**src/rtl/prio_clr_acc.sv**
```systemverilog
// Purpose : per-channel add/accumulate register with prioritised clears (clr_hi > clr_lo > en > hold).
// Latency : one clk from an accepted update or clear to q/valid/ovf/phase; async reset acts immediately.
// Backpres: none; every channel accepts an update on any edge with en=1 and no clear.
// Option  : define PRIO_CLR_ACC_SAT_EN to saturate q to all ones on carry-out instead of wrapping.
module prio_clr_acc #(
  parameter int WIDTH = 8,
  parameter int CH    = 2
) (
  input  logic                  clk,
  input  logic                  rst_n,
  input  logic [CH*WIDTH-1:0]   a,
  input  logic [CH*WIDTH-1:0]   b,
  input  logic [CH-1:0]         en,
  input  logic [CH-1:0]         clr_hi,
  input  logic [CH-1:0]         clr_lo,
  input  logic                  mode,
  output logic [CH*WIDTH-1:0]   q,
  output logic [CH-1:0]         valid,
  output logic [CH-1:0]         ovf,
  output logic [CH-1:0]         phase
);

  // Channel state: IDLE = no result yet, RUN = holding a result, OVF = sticky carry seen.
  // The unused code 2'b11 is decoded as IDLE so a corrupted register recovers on its own.
  typedef enum logic [1:0] {
    IDLE = 2'b00,
    RUN  = 2'b01,
    OVF  = 2'b10
  } state_t;

  for (genvar i = 0; i < CH; i++) begin : g_ch
    logic [WIDTH-1:0] a_dat;
    logic [WIDTH-1:0] b_dat;
    logic [WIDTH-1:0] q_r;
    logic [WIDTH-1:0] q_d;
    logic [WIDTH-1:0] upd_dat;
    logic [WIDTH:0]   sum;
    logic             carry;
    state_t           st_r;
    state_t           st_d;
    state_t           st_cur;
    logic             ph_r;
    logic             ph_d;
    logic             vld_r;
    logic             ovf_r;

    assign a_dat = a[i*WIDTH +: WIDTH];
    assign b_dat = b[i*WIDTH +: WIDTH];

    // Widened sum: mode=0 loads a+b, mode=1 accumulates onto the current q (b ignored).
    always_comb begin
      sum = '0;
      if (mode) begin
        sum = {1'b0, q_r} + {1'b0, a_dat};
      end else begin
        sum = {1'b0, a_dat} + {1'b0, b_dat};
      end
    end

    assign carry = sum[WIDTH];

`ifdef PRIO_CLR_ACC_SAT_EN
    // On carry the stored value clamps at full scale.
    assign upd_dat = carry ? {WIDTH{1'b1}} : sum[WIDTH-1:0];
`else
    // On carry the stored value wraps to the low bits of the sum.
    assign upd_dat = sum[WIDTH-1:0];
`endif

    // Fold the illegal state code back onto IDLE before any decision is taken.
    always_comb begin
      st_cur = IDLE;
      case (st_r)
        RUN:     st_cur = RUN;
        OVF:     st_cur = OVF;
        default: st_cur = IDLE;
      endcase
    end

    // Next-state and next-data selection in priority order clr_hi > clr_lo > en > hold.
    always_comb begin
      q_d  = q_r;
      st_d = st_cur;
      ph_d = ph_r;
      if (clr_hi[i]) begin
        q_d  = '0;
        st_d = IDLE;
        ph_d = 1'b0;
      end else if (clr_lo[i]) begin
        // Low-priority clear empties the data but cannot erase a recorded overflow.
        q_d  = '0;
        st_d = (st_cur == OVF) ? OVF : IDLE;
      end else if (en[i]) begin
        q_d  = upd_dat;
        ph_d = ~ph_r;
        case (st_cur)
          OVF:     st_d = OVF;
          default: st_d = carry ? OVF : RUN;
        endcase
      end
    end

    // Channel registers; valid/ovf get their own flops so no output is a decode of state.
    always_ff @(posedge clk or negedge rst_n) begin
      if (!rst_n) begin
        q_r   <= '0;
        st_r  <= IDLE;
        ph_r  <= 1'b0;
        vld_r <= 1'b0;
        ovf_r <= 1'b0;
      end else begin
        q_r   <= q_d;
        st_r  <= st_d;
        ph_r  <= ph_d;
        vld_r <= (st_d != IDLE);
        ovf_r <= (st_d == OVF);
      end
    end

    assign q[i*WIDTH +: WIDTH] = q_r;
    assign valid[i]            = vld_r;
    assign ovf[i]              = ovf_r;
    assign phase[i]            = ph_r;
  end

endmodule

```
**config.mk**
```make
export PLATFORM = asap7
export DESIGN_NAME = prio_clr_acc
export DESIGN_NICKNAME = d
export VERILOG_FILES = /design/src/rtl/prio_clr_acc.sv
export SDC_FILE = /design/constraint.sdc
export NUM_CORES = 1
export LEC_CHECK = 0
export BUFFER_PORTS_ARGS = -buffer_cell BUFx2_ASAP7_75t_R
export CAP_MARGIN = 20
export CORE_ASPECT_RATIO = 1.1
export CORE_MARGIN = 1.5
export CORE_UTILIZATION = 40
export CORNER = BC
export DETAILED_ROUTE_END_ITERATION = 7
export PLACE_DENSITY_LB_ADDON = 0.15
export SLEW_MARGIN = 10
export SYNTH_ARGS = -nofsm -noshare
export SYNTH_HDL_FRONTEND = slang
export SYNTH_SLANG_ARGS = --single-unit
```
**constraint.sdc**
```tcl
# times in ps, capacitances in fF
create_clock -name clk -period 340 [get_ports clk]
set_clock_uncertainty 5 [all_clocks]
set_input_delay 34 -clock clk [delete_from_list [all_inputs] [get_ports clk]]
set_output_delay 34 -clock clk [all_outputs]
set_load 1 [all_outputs]
```
Word-level counts from Yosys, hierarchy flattened
Index checks and enable logic that the tools add are counted.
{ "word_totals": {"regBits": 26, "out_inout_bits": 22} }
{ "classes": {"addsub": 4, "eq_ne": 10, "mux": 28, "bitwise": 2, "reduce_logical": 8} }
{ "ops": {"columns": ["cell", "count"], "rows": [
  ["$mux W8", 6],
  ["$add A8 B8 Y9", 4],
  ["$mux W2", 12],
  ["$mux W9", 2],
  ["$eq A2 B2 Y1 const B", 6],
  ["$pmux W2 S2", 2],
  ["$reduce_bool A2 Y1", 4],
  ["$mux W1", 6],
  ["$reduce_bool A3 Y1", 2],
  ["$eq A2 B1 Y1 const B", 2],
  ["$ne A2 B2 Y1 const B", 2],
  ["$reduce_and A2 Y1", 2],
  ["$not A1 Y1", 2]
]} }

Depth between registers and ports, before layout
Gate-level depths: netlist of run 1.
{ "logic_depth": {"word_depth": 8, "ltp_mapped": 10, "mapped_depth_nobuf": 9} }

Least setup slack after synthesis of run 1
No wires, ideal clock.
{ "synth_timing": {"path_kind": "input-to-reg", "start": "input mode", "end": "register g_ch[0].st_r[0]", "t_arrival_ps": 240.5, "required_time_ps": 320.1, "path_slack_ps": 79.6, "path_stages": 10, "path_buffers": 1, "cell_sequence": "INVx1 -> BUFx2 -> NAND2x1 -> AND2x2 -> FAx1 -> MAJx2 -> AO221x1 -> AO222x2 -> AO22x1 -> NAND2x1"} }
{ "synth_between": {"elab_chain_cells": 6} }
{ "synth_rtl": {"columns": ["element", "line_no", "text"], "rows": [
  ["from (decl)", "16", "input logic mode,"],
  ["$mux W9", "53", "if (mode) begin"],
  ["$mux W2", "98", "default: st_d = carry ? OVF : RUN;"],
  ["$mux W2", "96", "case (st_cur)"],
  ["$mux W2", "93", "end else if (en[i]) begin"],
  ["$mux W2", "89", "end else if (clr_lo[i]) begin"],
  ["$mux W2", "85", "if (clr_hi[i]) begin"],
  ["via g_ch[0].st_d[0]", "40", "state_t st_d;"],
  ["to (signal assigned)", "113", "st_r <= st_d;"],
  ["to (decl)", "39", "state_t st_r;"]
]} }
The timed path passes the listed nets, and every way through them passes these cells.
A chain may end at the register's enable or synchronous reset.

Final worst setup path of run 1
Same ends and word-level chain as after synthesis.

==> impl_metrics.yaml, run 1 <==
sta:
  hold_viol_final: 0
  rsz0062_at_grt: "false"
  drv_slew: 0
  period_share_pct: 76.1
  setup_violations: 0
  finalSetupTns_ps: 0
  layout_min_cycle_time_ps: 259
  tightest_slew_ps: 80.8
  slew-limit-headroom_pct: 74.7
  fmax_mhz: 3860
clock_network:
  cts_tree: "built"
  cts_root_buffer: "BUFx2"
  htree_num_levels: 1
  hold_buffers: 2
  cts_buffers: 3
  cts_setup_buffers: 0
  cts_buffer_depth: 2
  cts_resized: 0
  clk_pin_slew_ps: 32
  cts_sinks: 24
  clock_latency_ps: 38
critical_path:
  reg2reg_depth: 8
  timing.rr.start: "g_ch[1].q_r[0]$_DFFE_PN0P_"
  cp-start-kind: "input port"
  rrSetupSlack_ps: 90
  worstPathArrival_ps: 278
  cp.required_ps: 359
  r2r-end: "g_ch[1].ovf_r$_DFF_PN0_"
  end_kind: "flip-flop"
  critPathMaxFanout: 12
  path_class: "in -> reg"
route:
  routed-wl-m3_um: 342
  wl_um: 763
  m2_length_um: 323
  viasPerCell: 6.52
  post-route-drc-count: 0
  post_drt_wl_per_cell_um: 1.77
  wl_m4_um: 63
  drtIter0Drc: 57
  first_pass_iters: 2
  vias: 2810
  ant_nets: 0
power:
  finalPower_mw: 0.270
  powerDensity_nw_per_um2: 6490
  power.leakage_nw: 23.5
  intPower_mw: 0.164
  switchingPower_mw: 0.106
  power_frac_comb_pct: 52.7
  ir_drop_v: 0.00175
  power_frac_clock_pct: 18.4
  p_sw_share_pct: 39.3
  pwr-share-seq_pct: 28.8
floorplan:
  die_w_um: 11.9
  dieArea_um2: 152
  initial_core_util_pct: 41.5
  coreArea_um2: 83.7
  num_rows: 35
  fp.dieH_um: 12.8
  boundaryPins: 63
synthesis:
  synthSimpleGateAreaFrac_pct: 25.5
  yosysUniqueCellTypes: 35
  synth-adder-area-share_pct: 2.10
  ys_seq_elements: 24
  synth_comb_area_leader: "compound AO/OA/AOI/OAI gates"
  syn_area_per_cell_um2: 0.122
  synth-xor-area-share_pct: 11.1
  synth_area_um2: 34.7
  ys_warn_count: 1
  ys_seq_area_share_pct: 26.2
  synth_compound_area_share_pct: 26.2
  syn_inst: 284
min_path:
  min_to: "g_ch[0].ph_r$_DFFE_PN0P_"
  hold_class: "in -> reg"
  worstHoldPathCells: 3
  holdCritStartpoint: "clr_hi[0]"
placed_design:
  postPlaceCellArea_um2: 41.2
  dp_hpwl_um: 628
  gp_congestion: 0.530
  io_buffers: 62
flow_run:
  timing.max_cap.violations: 0
finish:
  nFillCells: 508
  final_nets: 404
  mostFrequentLayoutCells: "67 x BUFx2, 41 x INVx1, 24 x NAND2x1, 24 x DFFASRHQNx1, 24 x TIEHIx1"
  antenna_cells: 0
  layout-drive-gt1-share_pct: 40.7
  layout_commonest_cell: "BUFx2"
  fin_area_um2: 41.6
  syn2layout_area_growth_pct: 20.0
global_routing:
  grt_use_total_pct: 6.15
  grt_max_degree: 25
  grt_overflow: 0
  grt_pass1_wl_mm: 1.25
  grt_pass1_vias: 2642
run_status:
  status: "finished clean"
area by class of cell:
type                    count  area, um2  area share, %
tie cells                  24       1.05           2.52
clock inverters             1     0.0729          0.175
inverters                  41       1.79           4.31
flip-flops and latches     24       9.10           21.9
clock buffers               3      0.219          0.525
repair buffers             66       4.84           11.6
multi-input cells         202       22.5           54.1
well taps                  70       2.04           4.90
how the worst max path moves through the flow:
stage / startpoint / endpoint / cells past startpoint
CTS: mode / g_ch[0].st_r[0]$_DFF_PN0_ / 10
finish: mode / g_ch[0].st_r[0]$_DFF_PN0_ / 10
global route: mode / g_ch[0].st_r[0]$_DFF_PN0_ / 10
detailed placement: mode / g_ch[0].st_r[0]$_DFF_PN0_ / 10
global placement: mode / g_ch[0].st_r[0]$_DFF_PN0_ / 10
floorplan: mode / g_ch[0].st_r[0]$_DFF_PN0_ / 10
cells by family after synthesis:
group	count (synthesis)
XOR/XNOR	24
flip-flops	24
adder cells (fa/ha/maj)	5
other	1
buffers and inverters	57
AO/OA/AOI/OAI	75
AND/OR/NAND/NOR	98
layer usage:
metal	share of wire [%]	GRT usage, %
M7	0	0
M3	45	11.6
M2	42	14.8
M4	8.3	1.50
M5	4.5	2.20
M6	0	0
synth_stat cells:
cell type    count  area share (%)
BUFx2           14             2.9
XNOR2x2         20             9.2
MAJx2            4             1.5
AO21x1          23             5.8
AO222x2          3             1.5
OR3x1           19             4.8
NAND2x1         24             6.1
AO33x2           2            0.84
BUFx3            1            0.25
AND3x1           7             1.8
OA22x2           1            0.42
AO22x1           9             3.4
AND2x2          23             5.8
FAx1             1            0.59
OR5x1            2            0.67
OA211x2          2            0.67
TIEHIx1          1            0.13
OAI22x1          6             2.5
NAND3x1          2            0.92
DFFASRHQNx1     24              26
BUFx6f           1            0.42
AND4x1           3            0.88
AO31x2           1            0.67
NOR2x1           9             2.3
AO32x1           4             1.3
OAI21x1          4             1.3
OA21x2           9             2.6
AO221x1          3             1.3
AOI221x1         3             1.8
OR2x2            8             2.0
AOI21x1          3             1.0
OR4x1            1            0.29
XOR2x2           4             1.8
INVx1           41             5.2
AOI211x1         2             1.0
flip-flops by register name (all words and copies together), names as in the netlist:
name,cells
g_ch.ovf_r,2
g_ch.q_r,16
g_ch.vld_r,2
g_ch.st_r,2
g_ch.ph_r,2
per-stage QoR:
step / setup WS [ps] / utilization, % / std cells / hold WS, ps
after floorplan: 79.6 / - / 307 / 12.1
after global placement: 45.1 / 49.2 / 425 / 33.6
after detailed placement: 42.6 / 49.2 / 425 / 33.4
after CTS: 82.9 / 49.7 / 431 / 6.01
after global routing: 74.2 / 49.7 / 431 / 6.69
final: 81.2 / 49.7 / 431 / 6.66
worst max-delay path: stages:
cell	delay, ps
BUFx2	23
INVx1	37
NAND2x1	28
AND2x2	22
FAx1	18
MAJx2	26
AO221x1	25
AO222x2	31
AO22x1	21
NAND2x1	9
power groups by stage:
| stage | clock [mW] | sequential (mW) | combinational, mW |
|---|---|---|---|
| after detailed placement | 0 | 0.0801 | 0.142 |
| after CTS | 0.0505 | 0.0779 | 0.143 |
| final | 0.0498 | 0.0779 | 0.143 |
| after floorplan | 0 | 0.0795 | 0.115 |
| after global routing | 0.0533 | 0.0783 | 0.149 |
| after global placement | 0 | 0.0800 | 0.142 |
No activity file was read; power rests on OpenSTA's default activity.
==> run 2, diff against run 1 <==
Clock period 340 ps to 210 ps, I/O delays scaled along.
==> impl_metrics.yaml, run 2 (synthesis results as in run 1) <==
run_status:
  status: "finished, violations left"
  violations: "negative setup slack"
route:
  post_drt_wl_per_cell_um: 1.64
  drtIter0Drc: 37
  m2_length_um: 284
  routed-wl-m3_um: 407
  wl_m4_um: 71
  first_pass_iters: 2
  ant_nets: 0
  post-route-drc-count: 0
  vias: 3010
  viasPerCell: 6.13
  wl_um: 803
clock_network:
  cts_sinks: 24
  cts_root_buffer: "BUFx2"
  cts_tree: "built"
  cts_buffers: 3
  cts_buffer_depth: 2
  clock_latency_ps: 38
  clk_pin_slew_ps: 34
  htree_num_levels: 1
power:
  power.leakage_nw: 28.7
  powerDensity_nw_per_um2: 10300
  ir_drop_v: 0.00269
placed_design:
  io_buffers: 62
  gp_congestion: 0.544
  dp_hpwl_um: 677
floorplan:
  fp.dieH_um: 12.8
  boundaryPins: 63
  num_rows: 35
  die_w_um: 11.9
  dieArea_um2: 152
  initial_core_util_pct: 41.5
  coreArea_um2: 83.7
sta:
  period_share_pct: 114
  hold_ws_ps: 4.55
  fmax_mhz: 4170
  setup_violations: 14
  finalSetupTns_ps: -253
  setup_ws_ps: -29.6
  layout_min_cycle_time_ps: 240
  rsz0062_at_grt: "true"
  tightest_slew_ps: 82.1
  hold_viol_final: 0
  slew-limit-headroom_pct: 74.3
  drv_slew: 0
finish:
  syn2layout_area_growth_pct: 35.3
  max_flop_register: "g_ch.q_r"
  antenna_cells: 0
  largest_reg_flops: 16
  layout_commonest_cell: "BUFx2"
  nFillCells: 496
  layout-drive-gt1-share_pct: 50.6
  final_nets: 464
  mostFrequentLayoutCells: "74 x BUFx2, 54 x BUFx3, 39 x INVx1, 24 x DFFASRHQNx1, 24 x TIEHIx1"
global_routing:
  grt_pass1_wl_mm: 1.29
  grt_pass1_vias: 2888
  grt_max_degree: 25
  grt_use_total_pct: 6.45
  grt_overflow: 0
critical_path:
  reg2reg_depth: 8
  worstPathArrival_ps: 272
  cp-start-kind: "flip-flop"
  timing.rr.start: "g_ch[1].q_r[0]$_DFFE_PN0P_"
  cp.required_ps: 242
  path_class: "reg -> reg"
  path_buf_inv: 0
  end_kind: "flip-flop"
  cpMaxStageDelayCell: "DFFASRHQNx1"
  critPathMaxStageDelay_ps: 55
  cp_cell_sequence: "NOR2x1 -> AO32x1 -> AO21x1 -> OR3x1 -> AO222x2 -> AO222x2 -> AO21x1 -> AO33x2"
  critPathTopFamily: "compound AO/OA/AOI/OAI gates"
  r2r-end: "g_ch[1].ovf_r$_DFF_PN0_"
  rrSetupSlack_ps: -30
  critPathMaxFanout: 4
min_path:
  holdCritStartpoint: "en[0]"
  worstHoldPathCells: 3
  hold_class: "in -> reg"
  min_to: "g_ch[0].q_r[0]$_DFFE_PN0P_"
flow_run:
  timing.max_cap.violations: 0
-- run 2: where the power goes --
part           internal [mW]  total [mW]  leakage [nW]  switching (mW)
combinational          0.158       0.275          26.1           0.117
sequential             0.119       0.126          2.48         0.00670
clock                 0.0226      0.0817         0.179          0.0591
-- run 2: how the worst max path moves through the flow --
stage / from / endpoint / slack (ps) / depth (start not counted)
2_1_floorplan: g_ch[0].q_r[0]$_DFFE_PN0P_ / g_ch[0].ovf_r$_DFF_PN0_ / -25 / 9
3_5_place_dp: mode / g_ch[1].ovf_r$_DFF_PN0_ / -36 / 9
6_report: g_ch[1].q_r[0]$_DFFE_PN0P_ / g_ch[1].ovf_r$_DFF_PN0_ / -30 / 8
4_1_cts: g_ch[1].q_r[0]$_DFFE_PN0P_ / g_ch[1].ovf_r$_DFF_PN0_ / -34 / 8
3_3_place_gp: mode / g_ch[1].ovf_r$_DFF_PN0_ / -33 / 9
5_1_grt: g_ch[1].q_r[0]$_DFFE_PN0P_ / g_ch[1].ovf_r$_DFF_PN0_ / -35 / 8
-- run 2: area by class of cell --
cell class	instances	area (um2)	share of cell area (%)
inverter	41	1.82	3.88
clock buffer	3	0.219	0.466
multi-input combinational	202	22.6	48.2
clock inverter	1	0.0729	0.155
timing repair buffer	126	10.0	21.4
tap	70	2.04	4.35
tie	24	1.05	2.24
sequential	24	9.10	19.4
-- run 2: worst reg2reg max path, stage delays in order, from the launching register on --
cell         delay [ps]
DFFASRHQNx1          55
NOR2x1               11
AO32x1               26
AO21x1               17
OR3x1                20
AO222x2              31
AO222x2              30
AO21x1               18
AO33x2               28
-- run 2: per-stage QoR --
stage	cell area [um2]	utilization [%]	setup WS (ps)	power, mW	cells
after floorplan	35.8	-	-24.5	0.315	307
after global placement	45.5	54.3	-33.0	0.395	473
after detailed placement	45.5	54.3	-35.6	0.397	473
after CTS	46.7	55.8	-33.6	0.483	488
after global routing	47.0	56.1	-35.1	0.500	491
final	47.0	56.1	-29.6	0.482	491
-- run 2: metal layers --
metal | vias to the layer above | global-route usage [%] | share of wire [%]
M4 | 32 | 1.39 | 8.8
M6 | 0 | 0 | 0
M7 | - | 0 | 0
M1 | 1218 | - | -
M3 | 160 | 13.9 | 51
M5 | 0 | 2.33 | 5.1
M2 | 1600 | 13.6 | 35
-- run 2: timing repair --
| action | 4_1_cts | 5_1_grt |
|---|---|---|
| cloned | 0 | 0 |
| pin swaps | 23 | 19 |
| setup endpoints to repair | 13 | 15 |
| setup buffers | 3 | 3 |
| hold buffers | 8 | 1 |
| resized for setup | 3 | 1 |
| hold endpoints to repair | 29 | 1 |
==> run 3, diff against run 2 <==
Clock period 210 ps to 224 ps, I/O delays scaled along.
==> impl_metrics.yaml, run 3 (synthesis results as in run 1) <==
sta:
  setup_violations: 10
  fmax_mhz: 4140
  slew-limit-headroom_pct: 74.6
  drv_slew: 0
  period_share_pct: 108
  setup_ws_ps: -17.6
  hold_viol_final: 0
  rsz0062_at_grt: "true"
  layout_min_cycle_time_ps: 242
  tightest_slew_ps: 81.3
power:
  power.leakage_nw: 27.5
  power_frac_clock_pct: 17.1
  powerDensity_nw_per_um2: 9640
  pwr-share-seq_pct: 26.7
  ir_drop_v: 0.00230
  switchingPower_mw: 0.168
  p_sw_share_pct: 38.0
  power_frac_comb_pct: 56.1
  intPower_mw: 0.273
run_status:
  status: "finished, violations left"
  violations: "negative setup slack"
floorplan:
  coreArea_um2: 83.7
  fp.dieH_um: 12.8
  initial_core_util_pct: 41.5
  die_w_um: 11.9
  dieArea_um2: 152
  boundaryPins: 63
  num_rows: 35
critical_path:
  critPathTopFamily: "compound AO/OA/AOI/OAI gates"
  end_kind: "flip-flop"
  critPathMaxStageDelay_ps: 54
  cpMaxStageDelayCell: "DFFASRHQNx1"
  cp-start-kind: "flip-flop"
  cp_cell_sequence: "NOR2x1 -> AO32x1 -> AO21x1 -> OR3x1 -> AO222x2 -> AO222x2 -> AO21x1 -> AO33x2"
  path_buf_inv: 0
  critPathMaxFanout: 3
  rrSetupSlack_ps: -18
  worstPathArrival_ps: 273
  cp.required_ps: 255
  reg2reg_depth: 8
  r2r-end: "g_ch[1].ovf_r$_DFF_PN0_"
  path_class: "reg -> reg"
  crit_start: "g_ch[1].q_r[0]$_DFFE_PN0P_"
  timing.rr.start: "g_ch[1].q_r[0]$_DFFE_PN0P_"
finish:
  nFillCells: 519
  largest_reg_flops: 16
  final_nets: 450
  layout_commonest_cell: "BUFx2"
  syn2layout_area_growth_pct: 31.8
  fin_cells: 477
  antenna_cells: 0
  layout-drive-gt1-share_pct: 48.9
  max_flop_register: "g_ch.q_r"
  mostFrequentLayoutCells: "75 x BUFx2, 39 x INVx1, 39 x BUFx3, 24 x DFFASRHQNx1, 24 x TIEHIx1"
  fin_area_um2: 45.7
route:
  wl_um: 781
  post_drt_wl_per_cell_um: 1.64
  post-route-drc-count: 0
  viasPerCell: 6.21
  vias: 2960
  drtIter0Drc: 64
  ant_nets: 0
  first_pass_iters: 3
placed_design:
  postPlaceCellArea_um2: 44.1
  io_buffers: 62
  gp_congestion: 0.530
  dp_cells: 458
  dp_hpwl_um: 639
  pre_cts_ws_ps: -21.0
clock_network:
  cts_buffers: 3
  cts_tree: "built"
  clk_pin_slew_ps: 33
  htree_num_levels: 1
  clock_latency_ps: 38
  cts_buffer_depth: 2
  cts_sinks: 24
  cts_root_buffer: "BUFx2"
min_path:
  hold_class: "in -> reg"
  worstHoldPathCells: 3
  holdCritStartpoint: "en[1]"
  min_to: "g_ch[1].st_r[0]$_DFF_PN0_"
global_routing:
  grt_max_degree: 15
  grt_pass1_wl_mm: 1.27
  grt_overflow: 0
  grt_use_total_pct: 6.32
  grt_pass1_vias: 2833
flow_run:
  timing.max_cap.violations: 0
run 3: how the worst max path moves through the flow:
stage / to / cells after the start
3_3_place_gp: g_ch[0].ovf_r$_DFF_PN0_ / 10
3_5_place_dp: g_ch[0].ovf_r$_DFF_PN0_ / 10
6_report: g_ch[1].ovf_r$_DFF_PN0_ / 8
4_1_cts: g_ch[1].ovf_r$_DFF_PN0_ / 8
5_1_grt: g_ch[1].ovf_r$_DFF_PN0_ / 8
2_1_floorplan: g_ch[0].ovf_r$_DFF_PN0_ / 9
run 3: layout make-up:
| class | instances | area (um2) | share of cell area, % |
|---|---|---|---|
| multi-input combinational | 202 | 22.6 | 49.5 |
| sequential | 24 | 9.10 | 19.9 |
| timing repair buffer | 112 | 8.81 | 19.3 |
| tap | 70 | 2.04 | 4.46 |
| inverter | 41 | 1.82 | 3.99 |
| tie | 24 | 1.05 | 2.30 |
| clock buffer | 3 | 0.219 | 0.478 |
| clock inverter | 1 | 0.0729 | 0.159 |
run 3: tightest hold or removal path: stages:
cell and delay, ps:
BUFx2 16, AND2x2 16, AOI21x1 7
run 3: per-layer routing:
| layer | vias up | routed length, um | GRT usage [%] |
|---|---|---|---|
| M1 | 1190 | - | - |
| M2 | 1606 | 317 | 14.7 |
| M3 | 130 | 358 | 12.0 |
| M4 | 34 | 70 | 2.30 |
| M5 | 0 | 35 | 1.88 |
| M6 | 0 | 0 | 0 |
| M7 | - | 0 | 0 |
run 3: what timing repair did:
| action | CTS | global route |
|---|---|---|
| hold buffers | 10 | 0 |
| pin swaps | 27 | 14 |
| setup endpoints to repair | 12 | 13 |
| setup buffers | 5 | 0 |
| gates resized for setup | 5 | 0 |
| hold endpoints to repair | 29 | 0 |
run 3: power groups by stage:
stage | Sequential, mW | Combinational (mW) | Clock [mW]
after global placement | 0.121 | 0.238 | 0
after global routing | 0.119 | 0.259 | 0.0814
final | 0.118 | 0.247 | 0.0754
after CTS | 0.118 | 0.249 | 0.0777
after floorplan | 0.121 | 0.175 | 0
after detailed placement | 0.121 | 0.239 | 0
run 3: through the flow:
step | hold WS, ps | power [mW] | TNS (ps) | util (%)
after floorplan | 0.497 | 0.295 | -34.7 | -
after global placement | 30.6 | 0.359 | -161 | 52.8
after detailed placement | 30.4 | 0.360 | -178 | 52.8
after CTS | 2.06 | 0.444 | -83.6 | 54.6
after global routing | 1.40 | 0.459 | -124 | 54.6
final | 3.53 | 0.441 | -71.6 | 54.6
